$ cat config.mk
export PLATFORM = asap7
export DESIGN_NAME = toggle_event_decoder
export DESIGN_NICKNAME = d
export VERILOG_FILES = /design/src/rtl/toggle_pkg.sv /design/src/rtl/sync_2ff.sv /design/src/rtl/toggle_event_decoder.sv
export SDC_FILE = /design/constraint.sdc
export NUM_CORES = 1
export LEC_CHECK = 0
export BUFFER_PORTS_ARGS = -buffer_cell BUFx2_ASAP7_75t_R
export CAP_MARGIN = 10
export CORE_AREA = 1 1 5.1 5.3
export CORNER = BC
export DETAILED_ROUTE_END_ITERATION = 6
export DIE_AREA = 0 0 6.1 6.3
export GPL_TIMING_DRIVEN = 1
export HOLD_SLACK_MARGIN = 6.0
export PLACE_DENSITY = 0.68
export SLEW_MARGIN = 20
export SYNTH_ARGS = -nofsm -noshare
export SYNTH_HDL_FRONTEND = slang
export SYNTH_HIERARCHICAL = 1
export SYNTH_MINIMUM_KEEP_SIZE = 0
export SYNTH_SLANG_ARGS = --single-unit
$ cat constraint.sdc
# times in ps, capacitances in fF
create_clock -name clk -period 170 [get_ports clk]
set_input_delay 8.5 -clock clk [delete_from_list [all_inputs] [get_ports clk]]
set_output_delay 8.5 -clock clk [all_outputs]
set_load 2 [all_outputs]
$ cat src/rtl/toggle_pkg.sv
// toggle_pkg
//   Shared constants for the toggle event decoder.
//   CNT_W_DEFAULT : default width of the pending-event counter
//   CNT_MAX       : saturation value of that counter at the default width
package toggle_pkg;

    localparam int unsigned CNT_W_DEFAULT = 4;
    localparam int unsigned CNT_MAX       = (1 << CNT_W_DEFAULT) - 1;

endpackage : toggle_pkg

$ cat src/rtl/sync_2ff.sv
// sync_2ff
//   Two-flop synchronizer for a single asynchronous level.
//   clk : sampling clock
//   rst : asynchronous active-high reset, clears both flops to 0
//   d_i : asynchronous input level
//   q_o : synchronized level (second flop)
module sync_2ff (
    input  logic clk,
    input  logic rst,
    input  logic d_i,
    output logic q_o
);

    logic s1_q;
    logic s2_q;

    always_ff @(posedge clk or posedge rst) begin
        if (rst) begin
            s1_q <= 1'b0;
            s2_q <= 1'b0;
        end else begin
            s1_q <= d_i;
            s2_q <= s1_q;
        end
    end

    assign q_o = s2_q;

endmodule : sync_2ff

$ cat src/rtl/toggle_event_decoder.sv
// toggle_event_decoder
//   Turns level changes of a remote toggle flip-flop into counted events.
//   clk       : system clock
//   rst       : asynchronous active-high reset
//   tog_in    : toggle level, asynchronous to clk; every change is one event
//   evt_ready : consumer takes one pending event this cycle
//   clr_ovf   : synchronous clear of the sticky overflow flag
//   evt_valid : at least one event pending
//   evt_pulse : one-cycle strobe per decoded event
//   pending   : number of undelivered events (saturating)
//   ovf       : sticky, an event was dropped at saturation
//   tog_level : synchronized and delayed copy of tog_in
module toggle_event_decoder
    import toggle_pkg::*;
#(
    parameter int unsigned CNT_W = CNT_W_DEFAULT
) (
    input  logic             clk,
    input  logic             rst,
    input  logic             tog_in,
    input  logic             evt_ready,
    input  logic             clr_ovf,
    output logic             evt_valid,
    output logic             evt_pulse,
    output logic [CNT_W-1:0] pending,
    output logic             ovf,
    output logic             tog_level
);

    localparam logic [CNT_W-1:0] PEND_MAX = '1;
    localparam logic [CNT_W-1:0] PEND_ONE = CNT_W'(1);

    logic             s2;
    logic             s3_q;
    logic             pulse_q;
    logic [CNT_W-1:0] pend_q;
    logic [CNT_W-1:0] pend_d;
    logic             ovf_q;
    logic             ovf_d;
    logic             tog_edge;
    logic             pop;

    sync_2ff u_sync (
        .clk (clk),
        .rst (rst),
        .d_i (tog_in),
        .q_o (s2)
    );

    // Rising and falling changes of the toggle are the same kind of event.
    assign tog_edge  = s2 ^ s3_q;
    assign evt_valid = (pend_q != '0);
    // Gating with evt_valid keeps the counter from wrapping below zero.
    assign pop       = evt_valid & evt_ready;

    always_comb begin
        pend_d = pend_q;
        ovf_d  = ovf_q & ~clr_ovf;
        unique case ({tog_edge, pop})
            2'b10: begin
                if (pend_q == PEND_MAX) begin
                    // Lost event; set wins over a simultaneous clear.
                    ovf_d = 1'b1;
                end else begin
                    pend_d = pend_q + PEND_ONE;
                end
            end
            2'b01:   pend_d = pend_q - PEND_ONE;
            default: pend_d = pend_q;
        endcase
    end

    always_ff @(posedge clk or posedge rst) begin
        if (rst) begin
            s3_q    <= 1'b0;
            pulse_q <= 1'b0;
            pend_q  <= '0;
            ovf_q   <= 1'b0;
        end else begin
            s3_q    <= s2;
            pulse_q <= tog_edge;
            pend_q  <= pend_d;
            ovf_q   <= ovf_d;
        end
    end

    assign evt_pulse = pulse_q;
    assign pending   = pend_q;
    assign ovf       = ovf_q;
    assign tog_level = s3_q;

endmodule : toggle_event_decoder

* Yosys cells after proc, flatten, opt, wreduce, memory -nomap -nowiden
Index checks and enable logic that the tools add are counted.
** Cells by class
- Muxes and demuxes :: 4
- Reduce and logical (&&, ||, !) cells :: 3
- $add $sub $neg :: 2
- Eq/ne operators :: 4
- Bitwise logic cells :: 4
** Operators with widths (number)
- $pmux W4 S2 :: 1
- $add A4 B1 Y4 const B :: 1
- $eq A4 B4 Y1 const B :: 1
- $mux W4 :: 1
- $reduce_bool A4 Y1 :: 1
- $sub A4 B1 Y4 const B :: 1
- $and A1 B1 Y1 :: 2
- $eq A2 B1 Y1 const B :: 1
- $eq A2 B2 Y1 const B :: 1
- $mux W1 :: 2
- $ne A2 B2 Y1 const B :: 1
- $reduce_and A2 Y1 :: 1
- $reduce_bool A2 Y1 :: 1
- $not A1 Y1 :: 1
- $xor A1 B1 Y1 :: 1
** Word-level totals
- Register bits after elaboration :: 9
- Output and inout bits :: 8
- Word-level logic and storage cells :: 23
- Input bits :: 5

* Logic depth before layout (Yosys ltp)
Gate-level depths: netlist (run 1).
- Word-level depth :: 5
- Depth in mapped cells :: 8
- Gate-level depth less buffers :: 8

* Modules after synthesis
Netlist (run 1), hierarchy kept.
** Modules (own cells, without submodules)
- toggle_event_decoder :: area each 5.963 µm², sequential area each 2.654 µm², cells each 42, times used 1
- sync_2ff :: area each 1.021 µm², sequential area each 0.758 µm², cells each 6, times used 1

* Worst setup path after synthesis (run 1)
No wires, ideal clock.
- Kind :: register -> register
- Start :: register pend_q[2], in the netlist pending[2]
- End :: register pend_q[2], in the netlist pending[2]
- Slack :: -30.5 ps
- Data arrival time :: 185.6 ps
- Data required time :: 155.1 ps
- Setup time :: 14.9 ps
- Stages on the path, launching flop included :: 7
- Period minus slack after synthesis :: 200.5 ps
- Buffers on the path :: 0
- Cell sequence :: DFFASRHQNx1 -> AND4x1 -> NOR3x1 -> FAx1 -> INVx1 -> NAND3x1 -> AND4x2
** Between the ends
- Word-level cells in the longest chain between the ends :: 5
- Elaborated cells between the ends (all ways) :: 12
- Classes of those cells :: 2 x add/sub; 4 x eq/ne; 2 x mux; 1 x bitwise; 3 x reduce/logical
** Ends and longest elaborated chain
- start: declaration :: RTL line toggle_event_decoder.sv:36 : logic [CNT_W-1:0] pend_q;
- start signal: assignment :: RTL line toggle_event_decoder.sv:82 : pend_q <= pend_d;
- branches (longest 5 deep; another with $add A4 B1 Y4)
Parallel ways; which one is timed is not known. The select of a mux whose other input is x is not followed.
A chain may end at the register's enable or synchronous reset.

* Worst setup path after layout (run 1)
- Start :: register u_sync.s2_q, in the netlist u_sync/q_o
- End :: register pend_q[2], in the netlist pending[2]
** Between the ends
- Word-level cells in the longest chain between the ends :: 4
- Elaborated cells between the ends (all ways) :: 7
- Classes of those cells :: 3 x eq/ne; 1 x mux; 1 x bitwise; 2 x reduce/logical
** Ends and longest elaborated chain
- start: declaration :: RTL line sync_2ff.sv:15 : logic s2_q;
- start signal: assignment :: RTL line sync_2ff.sv:23 : s2_q <= s1_q;
- $xor A1 B1 Y1 (*) :: RTL line toggle_event_decoder.sv:51 : assign tog_edge = s2 ^ s3_q;
- via tog_edge :: RTL line toggle_event_decoder.sv:40 : logic tog_edge;
- $eq A2 B2 Y1 or $eq A2 B1 Y1 (tied branches) :: RTL line toggle_event_decoder.sv:59 : unique case ({tog_edge, pop})
- $ne A2 B2 Y1 (no line) or $reduce_bool A2 Y1 (tied branches)
- $reduce_and A2 Y1 (no line)
Mark *: on every way through the listed nets, which the timed path passes. The rest lies on a longest branch.

==> run_results.csv, run 1 <==
group,metric,value,unit
outcome,status,"finished, violations left",
outcome,violated_checks,"negative setup slack",
synthesis,yosys.area.top_type_share,0.489,
setup_path,r2r.worst_path.cells,7,
detailed_routing,drt.antenna.violating_nets,0,
synthesis,mappedNetlistArea,6.98,sq um
synthesis,synth.largest_area_cell,"DFFASRHQNx1_ASAP7_75t_R",
place,dpl_cell_area,9.86,sq um
detailed_routing,detailroute.wirelength.m4,11,um
sta,achievable-frequency,5240,MHz
synthesis,synth_area_leaders,"DFFASRHQNx1_ASAP7_75t_R 49%, INVx1_ASAP7_75t_R 6.9%, OR4x2_ASAP7_75t_R 5.0%, AND4x2_ASAP7_75t_R 3.3%, OAI21x1_ASAP7_75t_R 3.3%",
cts,clkSlewWorstSetupHoldPaths,13,ps
worst_hold_path,worstHoldPathType,"in -> reg",
pwr,power.density,36100,nW/um^2
global_route,first_global_vias,507,
layout,nets,97,
detailed_routing,remaining_drc_errors,0,
global_route,grt_pass1_wl,206,um
layout,layout_commonest_cell,"BUFx2_ASAP7_75t_R",
layout,antenna_cells,0,
die,initial_core_util,0.426,
sta,min_period_over_period,1.12,
place,place.detailed.instances,104,
cts,htree_num_levels,1,
setup_path,critical_path.endpoint_type,"flop",
detailed_routing,vias,546,
detailed_routing,top_layer_used,"M5",
sta,setup-violations-final,3,
die,core_region_area,16.4,sq um
sta,worst_pin_slew,43.9,ps
detailed_routing,vias_per_cell,4.55,
setup_path,worstSetupPathType,"reg -> reg",
pwr,vdd.ir_drop.worst,0.00854,V
sta,max-slew-margin-rel,0.863,
global_route,grt.total_usage,0.0434,
place,finalWeightedCongestion,0.485,
layout,fin_area,11.1,sq um
synthesis,synthDistinctLibCells,21,
cts,tritoncts_clock_tree,"done",
die,die_area,38.4,sq um
global_route,globalRouteOverflowTotal,0,
die,floorplan.die.width,6.10,um
sta,finClkSkew,1.72,ps
setup_path,setup.reg_to_reg.worst_slack,-21,ps
layout,finalNonFillerCells,120,
sta,setup_repair_after_global_routing_missed_its_margin,"yes",
sta,finalWorstSetupSlack,-20.9,ps
cts,clk_root_buffer_cell,"BUFx2_ASAP7_75t_R",
global_route,maximum_number_of_pins_on_one_net_before_global_route_repair,8,
sta,final_max_slew_viol_count,0,
synthesis,postSynthAreaPerCell,0.146,sq um
layout,synthToLayoutAreaGrowth,59.3,%
worst_hold_path,worstHoldPathCells,4,
die,row_count,15,
setup_path,startpoint_type,"flop",
synthesis,synth_warnings,33,
layout,final_cell_mix,"25 x BUFx2_ASAP7_75t_R, 11 x INVx1_ASAP7_75t_R, 9 x DFFASRHQNx1_ASAP7_75t_R, 9 x TIEHIx1_ASAP7_75t_R, 9 x BUFx3_ASAP7_75t_R",
setup_path,crit_path_max_fanout,4,
cts,clkSinkCount,9,
setup_path,worst_ep_arrival_time,206,ps
setup_path,required,185,ps
place,port_buffers,12,
worst_hold_path,hold-path-endpoint,"pending[3]$_DFFE_PP0P_",
detailed_routing,routed_wl,121,um
cts,cts_made_buffers,3,
synthesis,postSynthRegisterBits,9,
sta,final.setup.tns,-41.3,ps
synthesis,syn-instance-count,48,
sta,final.min_clock_period,191,ps
die,boundaryPins,13,
cts,cts-root-to-sink-buffers,2,
detailed_routing,detailedRoute.firstPassIterationCount,2,
sta,timing.final.hold_violations,0,
detailed_routing,detail_route.wirelength.m2,44,um
detailed_routing,drt-initial-drc-count,1,
detailed_routing,m3_layer_wire_length_in_the_routed_design,57,um
setup_path,critical_path.reg2reg.startpoint,"u_sync/q_o$_DFF_PP0_",
synthesis,synth.yosys.seq_area_share,0.489,
die,y_dimension_of_the_die,6.30,um
worst_hold_path,worstHoldStart,"evt_ready",
layout,share_of_cells_above_drive_strength_1,0.567,
setup_path,crit-reg2reg-capture,"pending[2]$_DFFE_PP0P_",
pwr,p_leak,0.00593,uW
detailed_routing,wl_per_cell,1.01,um
job,drv_cap,0,
place,dp_hpwl,92.8,um
cts,insertion_delay,29,ps
[layout make-up]
type                    count  area [sq um]
fillers                    96          5.28
flip-flops and latches      9          3.41
tie cells                   9         0.394
repair buffers             31          2.46
well taps                  30         0.875
multi-input cells          22          2.90
clock buffers               4         0.292
inverters                  15         0.787
[per-stage QoR]
| stage | hold WS, ps | setup slack [ps] | util | total power (uW) |
|---|---|---|---|---|
| after floorplan | -5.83 | -23.2 | - | 258 |
| after global placement | 8.67 | -20.6 | 0.601 | 330 |
| after detailed placement | 8.78 | -22.4 | 0.601 | 332 |
| after CTS | 9.63 | -20.0 | 0.669 | 400 |
| after global routing | 10.4 | -24.4 | 0.678 | 416 |
| final | 9.92 | -20.9 | 0.678 | 401 |
[registers in the layout, indices dropped and copies added (netlist names)]
register	flops
evt_pulse	1
ovf	1
pending	4
tog_level	1
u_sync/q_o	1
u_sync/s1_q	1
[worst max path at each step]
stage,startpoint,to
2_1_floorplan,pending[3]$_DFFE_PP0P_,pending[2]$_DFFE_PP0P_
3_3_place_gp,u_sync/q_o$_DFF_PP0_,pending[2]$_DFFE_PP0P_
3_5_place_dp,u_sync/q_o$_DFF_PP0_,pending[2]$_DFFE_PP0P_
4_1_cts,u_sync/q_o$_DFF_PP0_,pending[2]$_DFFE_PP0P_
5_1_grt,u_sync/q_o$_DFF_PP0_,pending[2]$_DFFE_PP0P_
6_report,u_sync/q_o$_DFF_PP0_,pending[2]$_DFFE_PP0P_
[logic make-up (layout without fill, tap and decap cells)]
kind of cell / after synthesis / after routing / synth area share
AOI/OAI and AO/OA: 5 / 5 / 0.0835
xor gates and xnor gates: 2 / 2 / 0.0480
adders and majority gates: 1 / 1 / 0.0292
buffers and inverters: 15 / 50 / 0.113
DFF: 9 / 9 / 0.489
other: 2 / 9 / 0.0125
and+or+nand+nor: 14 / 14 / 0.225
[critical path: stages, from the launching register on]
cell                     delay [ps]
DFFASRHQNx1_ASAP7_75t_R          45
INVx3_ASAP7_75t_R                 9
XOR2x1_ASAP7_75t_R               24
INVx4_ASAP7_75t_R                 9
BUFx3_ASAP7_75t_R                14
OA211x2_ASAP7_75t_R              32
NAND3x1_ASAP7_75t_R              17
AND4x2_ASAP7_75t_R               26
[report_power, final]
| group | internal [uW] | switching, uW | leakage [uW] | total (uW) |
|---|---|---|---|---|
| Clock | 31.1 | 28.2 | 0.000174 | 59.4 |
| Sequential | 102 | 13.7 | 0.00107 | 115 |
| Combinational | 118 | 109 | 0.00469 | 227 |
[per-layer routing]
layer	up-vias	track usage
M1	220	-
M2	293	0.0856
M3	27	0.0765
M4	6	0.0195
M5	0	0.0348
M6	0	0
M7	-	0
[cells in the mapped netlist, drive strengths merged]
library cell / n
INV: 15
DFFASRHQN: 9
AND4: 3
OR3: 3
OR4: 3
NOR2: 2
OAI21: 2
TIEHI: 2
AO21: 1
FA: 1
NAND3: 1
NOR3: 1
OA211: 1
OAI22: 1
OR2: 1
XNOR2: 1
XOR2: 1
[timing repair]
action,CTS,global route
setup buffers,2,1
pin swaps,4,3
gates resized for setup,0,1
endpoints found under the setup margin,3,3
hold endpoints to repair,11,0
hold buffers,9,0
No activity file was read; power rests on OpenSTA's default activity.
==> run 2: changes to the inputs <==
--- a/config.mk
+++ b/config.mk
@@ -5,7 +5,7 @@
 export SDC_FILE = /design/constraint.sdc
 export NUM_CORES = 1
 export LEC_CHECK = 0
-export BUFFER_PORTS_ARGS = -buffer_cell BUFx2_ASAP7_75t_R
+export BUFFER_PORTS_ARGS = -buffer_cell BUFx3_ASAP7_75t_R
 export CAP_MARGIN = 10
 export CORE_AREA = 1 1 5.1 5.3
 export CORNER = BC
@@ -13,7 +13,7 @@
 export DIE_AREA = 0 0 6.1 6.3
 export GPL_TIMING_DRIVEN = 1
 export HOLD_SLACK_MARGIN = 6.0
-export PLACE_DENSITY = 0.68
+export PLACE_DENSITY = 0.69
 export SLEW_MARGIN = 20
 export SYNTH_ARGS = -nofsm -noshare
 export SYNTH_HDL_FRONTEND = slang
==> run 2 against run 1 <==
The flow still finishes with violations (negative setup slack). Global-route usage up 0.58 points. Count of clock-buffer cells in the layout stayed put. Worst hold slack worse by 1.3 ps. Combinational power rose by 7%. Flip-flop and latch count stayed put. Largest cell class unchanged. Largest power group unchanged.
==> run_results.csv, run 2 (same netlist as run 1, synthesis figures left out) <==
group,metric,value,unit
place,dp_hpwl,96,um
setup_path,startpoint_type,"flop",
detailed_routing,detail_route.wirelength.m2,49,um
die,initial_core_util,0.426,
sta,setup-violations-final,3,
cts,clkSinkCount,9,
global_route,grt.total_usage,0.0492,
die,y_dimension_of_the_die,6.30,um
setup_path,cp_slowest_stage_delay,45,ps
cts,clk_root_buffer_cell,"BUFx2_ASAP7_75t_R",
setup_path,worstSetupPathType,"reg -> reg",
detailed_routing,vias,588,
detailed_routing,detailedRoute.firstPassIterationCount,2,
die,die_area,38.4,sq um
die,floorplan.die.width,6.10,um
global_route,maximum_number_of_pins_on_one_net_before_global_route_repair,8,
sta,timing.final.hold_violations,0,
outcome,violated_checks,"negative setup slack",
cts,tritoncts_clock_tree,"done",
cts,cts-resized-gates,0,
cts,cts_made_buffers,3,
worst_hold_path,worstHoldPathType,"in -> reg",
sta,setup_repair_after_global_routing_missed_its_margin,"yes",
pwr,p_seq_frac,0.277,
detailed_routing,detailroute.wirelength.m4,13,um
pwr,power.internal,264,uW
global_route,globalRouteOverflowTotal,0,
detailed_routing,vias_per_cell,4.86,
setup_path,crit_path_max_fanout,3,
pwr,clkPwrFrac,0.144,
sta,max-slew-margin-rel,0.857,
sta,finalHoldWorstSlack,8.61,ps
layout,final_cell_mix,"22 x BUFx3_ASAP7_75t_R, 13 x BUFx2_ASAP7_75t_R, 11 x INVx1_ASAP7_75t_R",
layout,share_of_cells_above_drive_strength_1,0.560,
die,boundaryPins,13,
pwr,vdd.ir_drop.worst,0.00926,V
detailed_routing,wl_per_cell,1.15,um
setup_path,required,186,ps
pwr,power.density,36900,nW/um^2
setup_path,critical_path.endpoint_type,"flop",
sta,final.min_clock_period,187,ps
cts,insertion_delay,29,ps
sta,achievable-frequency,5360,MHz
die,row_count,15,
detailed_routing,drt.antenna.violating_nets,0,
sta,finClkSkew,2.25,ps
sta,final_max_slew_viol_count,0,
place,port_buffers,12,
layout,layout_commonest_cell,"BUFx3_ASAP7_75t_R",
pwr,p_switching,154,uW
outcome,status,"finished, violations left",
detailed_routing,drt-initial-drc-count,8,
detailed_routing,remaining_drc_errors,0,
detailed_routing,routed_wl,139,um
global_route,grt_pass1_wl,225,um
place,dpl_worst_slack,-21.7,ps
cts,htree_num_levels,1,
layout,synthToLayoutAreaGrowth,62.2,%
layout,antenna_cells,0,
setup_path,r2r.worst_path.cells,8,
worst_hold_path,worstHoldPathCells,4,
setup_path,cp_slowest_cell,"DFFASRHQNx1_ASAP7_75t_R",
place,finalWeightedCongestion,0.475,
detailed_routing,m3_layer_wire_length_in_the_routed_design,65,um
setup_path,worst_ep_arrival_time,203,ps
sta,min_period_over_period,1.10,
die,core_region_area,16.4,sq um
cts,clkSlewWorstSetupHoldPaths,12,ps
sta,finalWorstSetupSlack,-16.7,ps
pwr,p_comb_frac,0.579,
setup_path,path_cells,"INVx3, XOR2x1, INVx4, NOR3x2, FAx1, INVx1, OR4x2, AND4x2",
pwr,p_leak,0.00625,uW
global_route,first_global_vias,552,
layout,flip_flop_count_of_the_largest_register_all_copies_and_words_added,4,
layout,nets,98,
pwr,switching_share,0.369,
cts,cts-root-to-sink-buffers,2,
sta,worst_pin_slew,45.6,ps
job,drv_cap,0,
run 2: layer usage:
metal | track usage | share of wire | up-vias
M3 | 0.0887 | 0.47 | 30
M2 | 0.0919 | 0.35 | 325
M7 | 0 | 0 | -
M6 | 0 | 0 | 0
M1 | - | - | 222
M5 | 0.0446 | 0.079 | 0
M4 | 0.0195 | 0.094 | 11
run 2: path summary, 6_finish.rpt:
kind | end | slack [ps] | startpoint
max | pending[2]$_DFFE_PP0P_ | -17 | u_sync/q_o$_DFF_PP0_
min | pending[3]$_DFFE_PP0P_ | 9 | evt_ready
min reg2reg | tog_level$_DFF_PP0_ | 37 | u_sync/q_o$_DFF_PP0_
max in group asynchronous | u_sync/q_o$_DFF_PP0_ | 143 | rst
min in group asynchronous | u_sync/s1_q$_DFF_PP0_ | 13 | rst
max reg2reg | pending[2]$_DFFE_PP0P_ | -17 | u_sync/q_o$_DFF_PP0_
run 2: critical path: cells and delay by family, from the launching register on:
family	cells	cell delay (ps)
AND/OR/NAND/NOR	3	52
flip-flops	1	45
XOR/XNOR	1	24
adder cells (fa/ha/maj)	1	17
buffers and inverters	3	36
run 2: what timing repair did:
item / in CTS / in global routing
cloned: 0 / 0
pin swaps: 6 / 1
setup buffers: 2 / 1
hold buffers: 9 / 0
endpoints found under the setup margin: 3 / 3
hold endpoints to repair: 11 / 0
run 2: layout make-up:
| cell class | instances | area, sq um |
|---|---|---|
| Fill cell | 91 | 5.07 |
| Inverter | 15 | 0.787 |
| Clock buffer | 4 | 0.292 |
| Timing Repair Buffer | 32 | 2.73 |
| Tap cell | 30 | 0.875 |
| Sequential cell | 9 | 3.41 |
| Multi-Input combinational cell | 22 | 2.84 |
| Tie cell | 9 | 0.394 |
run 2: per-stage QoR:
step                 util  TNS [ps]  power [uW]  instances  instance area, sq um
floorplan               -     -23.2         258         55                  7.44
detailed placement  0.617     -34.0         349        105                  10.1
finish              0.691     -36.1         418        121                  11.3
global route        0.691     -51.8         432        121                  11.3
CTS                 0.685     -42.7         417        120                  11.2
global placement    0.617     -31.3         347        105                  10.1
run 2: power groups by stage:
| stage | clock, uW | sequential, uW | combinational [uW] |
|---|---|---|---|
| after floorplan | 0 | 128 | 130 |
| after global placement | 0 | 117 | 230 |
| after detailed placement | 0 | 117 | 232 |
| after CTS | 60.2 | 116 | 241 |
| after global routing | 63.4 | 117 | 252 |
| final | 60.1 | 116 | 242 |
==> run 3: changes to the inputs <==
--- a/config.mk
+++ b/config.mk
@@ -5,15 +5,16 @@
 export SDC_FILE = /design/constraint.sdc
 export NUM_CORES = 1
 export LEC_CHECK = 0
+export ABC_AREA = 1
 export BUFFER_PORTS_ARGS = -buffer_cell BUFx3_ASAP7_75t_R
 export CAP_MARGIN = 10
-export CORE_AREA = 1 1 5.1 5.3
+export CORE_MARGIN = 1
+export CORE_UTILIZATION = 47
 export CORNER = BC
 export DETAILED_ROUTE_END_ITERATION = 6
-export DIE_AREA = 0 0 6.1 6.3
 export GPL_TIMING_DRIVEN = 1
 export HOLD_SLACK_MARGIN = 6.0
-export PLACE_DENSITY = 0.69
+export PLACE_DENSITY = 0.74
 export SLEW_MARGIN = 20
 export SYNTH_ARGS = -nofsm -noshare
 export SYNTH_HDL_FRONTEND = slang
==> run 3 against run 2 <==
Power rose by 14%. Synthesized cell count grew 19%. Register-to-register slack better by 14 ps. Combinational power rose by 24%. Count of clock-buffer cells in the layout unchanged. The flow still finishes with violations (negative setup slack). Global-route usage rose by 0.31 points. Largest cell class is now multi-input combinational cells. Critical path type unchanged. Clock power decreased by 2%. First-iteration DRC count is 63% lower. Core utilization is 8.3 points higher. Worst hold slack better by 4.2 ps.
==> run_results.csv, run 3 <==
group,metric,value,unit
die,y_dimension_of_the_die,6.09,um
layout,ff_latch_area,3.41,sq um
global_route,globalRouteOverflowTotal,0,
layout,synthToLayoutAreaGrowth,50.9,%
global_route,grt_pass1_wl,235,um
sta,timing.final.hold_violations,0,
synthesis,synthArstFlopShare,1.00,
layout,share_of_cells_above_drive_strength_1,0.465,
cts,cts-resized-gates,0,
sta,final_max_slew_viol_count,0,
detailed_routing,drt.antenna.violating_nets,0,
synthesis,syn-instance-count,57,
sta,max-slew-margin-rel,0.813,
layout,final_core_util,0.773,
layout,finalNonFillerCells,127,
cts,cts-root-to-sink-buffers,2,
pwr,power.density,40300,nW/um^2
cts,tritoncts_clock_tree,"done",
layout,multiInputGateArea,3.59,sq um
layout,final_cell_mix,"22 x BUFx3_ASAP7_75t_R, 13 x BUFx2_ASAP7_75t_R, 11 x INVx1_ASAP7_75t_R",
die,initial_core_util,0.512,
synthesis,synth_top_flop_cell,"DFFASRHQNx1_ASAP7_75t_R",
die,floorplan.die.width,6.09,um
die,boundaryPins,13,
sta,min_period_over_period,1.02,
sta,setup-violations-final,2,
synthesis,synthDistinctLibCells,20,
pwr,p_leak,0.00607,uW
outcome,violated_checks,"negative setup slack",
sta,worst_pin_slew,59.7,ps
sta,setup_repair_after_global_routing_missed_its_margin,"yes",
sta,final.min_clock_period,173,ps
synthesis,mappedNetlistArea,7.84,sq um
detailed_routing,detailroute.wirelength.m4,16,um
detailed_routing,vias_per_cell,4.55,
layout,flip_flop_count_of_the_largest_register_all_copies_and_words_added,4,
global_route,grt.total_usage,0.0523,
detailed_routing,routed_wl,134,um
cts,post-cts-setup-buffers,0,
synthesis,synth.yosys.seq_area_share,0.435,
setup_path,setup.reg_to_reg.worst_slack,-3,ps
cts,clkSlewWorstSetupHoldPaths,13,ps
setup_path,worst_ep_arrival_time,188,ps
synthesis,synth_most_common_cell,"INVx1_ASAP7_75t_R",
setup_path,r2r.worst_path.cells,7,
place,finalWeightedCongestion,0.501,
setup_path,critical_path.reg2reg.startpoint,"u_sync/q_o$_DFF_PP0_",
detailed_routing,top_layer_used,"M5",
die,row_count,14,
detailed_routing,wl_per_cell,1.06,um
layout,layout_commonest_cell,"BUFx3_ASAP7_75t_R",
setup_path,crit-reg2reg-capture,"pending[2]$_DFFE_PP0P_",
synthesis,yosys.area.top_type_share,0.435,
setup_path,startpoint_type,"flop",
die,core_region_area,15.3,sq um
cts,htree_num_levels,1,
cts,insertion_delay,28,ps
global_route,maximum_number_of_pins_on_one_net_before_global_route_repair,8,
synthesis,postSynthAreaPerCell,0.138,sq um
die,die_area,37.0,sq um
sta,achievable-frequency,5780,MHz
sta,finClkSkew,1.59,ps
sta,finalWorstSetupSlack,-3.06,ps
job,drv_cap,0,
detailed_routing,detail_route.wirelength.m2,42,um
place,port_buffers,12,
setup_path,worstSetupPathType,"reg -> reg",
pwr,vdd.ir_drop.worst,0.00935,V
synthesis,ys_top_cells_by_count,"11 x INVx1_ASAP7_75t_R, 9 x DFFASRHQNx1_ASAP7_75t_R, 7 x NAND2x1_ASAP7_75t_R",
worst_hold_path,worstHoldPathType,"in -> async",
place,dp_hpwl,109,um
detailed_routing,vias,578,
detailed_routing,m3_layer_wire_length_in_the_routed_design,70,um
synthesis,synth.largest_area_cell,"DFFASRHQNx1_ASAP7_75t_R",
global_route,first_global_vias,592,
detailed_routing,detailedRoute.firstPassIterationCount,2,
detailed_routing,remaining_drc_errors,0,
outcome,status,"finished, violations left",
place,place.detailed.instances,114,
synthesis,synth_warnings,33,
layout,nets,106,
setup_path,critical_path.endpoint_type,"flop",
setup_path,required,185,ps
cts,cts_made_buffers,3,
synthesis,synth_area_leaders,"DFFASRHQNx1_ASAP7_75t_R 43%, NAND2x1_ASAP7_75t_R 7.8%, AOI21x1_ASAP7_75t_R 7.4%, INVx1_ASAP7_75t_R 6.1%, OAI21x1_ASAP7_75t_R 5.9%",
synthesis,postSynthRegisterBits,9,
cts,clkSinkCount,9,
setup_path,critPathLaunch,"u_sync/q_o$_DFF_PP0_",
layout,antenna_cells,0,
detailed_routing,drt-initial-drc-count,3,
layout,fillers,85,
setup_path,crit_path_max_fanout,4,
cts,clk_root_buffer_cell,"BUFx2_ASAP7_75t_R",
## run 3: cells by family (layout without fill, tap and decap cells)
group                    Yosys count  count (layout)  share of synthesized area
AND/OR/NAND/NOR                   16              16                      0.203
buffers and inverters             15              50                     0.0967
AO/OA/AOI/OAI                     11              11                      0.165
flip-flops                         9               9                      0.435
XOR/XNOR                           3               3                     0.0632
other                              2               9                     0.0112
adder cells (fa/ha/maj)            1               1                     0.0260
## run 3: worst max-delay path, cell delays in order (launching register included)
cell and delay, ps:
DFFASRHQNx1_ASAP7_75t_R 45, INVx3_ASAP7_75t_R 8, XNOR2x2_ASAP7_75t_R 24, NOR2x2_ASAP7_75t_R 10, FAx1_ASAP7_75t_R 33, OA21x2_ASAP7_75t_R 23
OAI21x1_ASAP7_75t_R 7, NAND2x1_ASAP7_75t_R 9
## run 3: what timing repair did
action	in CTS	in global routing
pin swaps	1	0
hold endpoints to repair	11	1
gates cloned	0	0
endpoints found under the setup margin	3	4
hold buffers	8	1
## run 3: how the worst max path moves through the flow
stage	end	slack (ps)	cells past startpoint
6_report	pending[2]$_DFFE_PP0P_	-3	7
5_1_grt	pending[2]$_DFFE_PP0P_	-8	7
4_1_cts	pending[2]$_DFFE_PP0P_	-3	7
3_5_place_dp	pending[2]$_DFFE_PP0P_	-2	7
3_3_place_gp	pending[2]$_DFFE_PP0P_	-0.04	7
2_1_floorplan	pending[2]$_DFFE_PP0P_	-22	7
## run 3: where the power goes
part / internal [uW] / switching, uW
Sequential: 101 / 15.6
Clock: 31.1 / 27.8
Combinational: 142 / 160
## run 3: final cells by class
cell class,count,area share
Sequential cell,9,0.288
Inverter,15,0.0640
Tie cell,9,0.0333
Tap cell,28,0.0690
Timing Repair Buffer,31,0.218
Multi-Input combinational cell,31,0.303
Clock buffer,4,0.0246
## run 3: layer usage
layer | vias to the layer above | track usage
M1 | 239 | -
M2 | 301 | 0.0987
M3 | 29 | 0.108
M4 | 9 | 0.0283
M5 | 0 | 0.0218
M6 | 0 | 0
M7 | - | 0
## run 3: stage by stage
stage	total power, uW	area (sq um)	hold slack (ps)	setup TNS, ps	setup slack (ps)
5_1_grt	493	11.8	12.2	-25.0	-8.19
3_3_place_gp	413	10.9	6.87	-0.0381	-0.0381
2_1_floorplan	318	8.15	-5.83	-34.4	-22.0
6_report	477	11.8	12.9	-3.18	-3.06
4_1_cts	478	11.8	6.11	-3.82	-3.11
3_5_place_dp	414	10.9	7.15	-2.10	-2.10
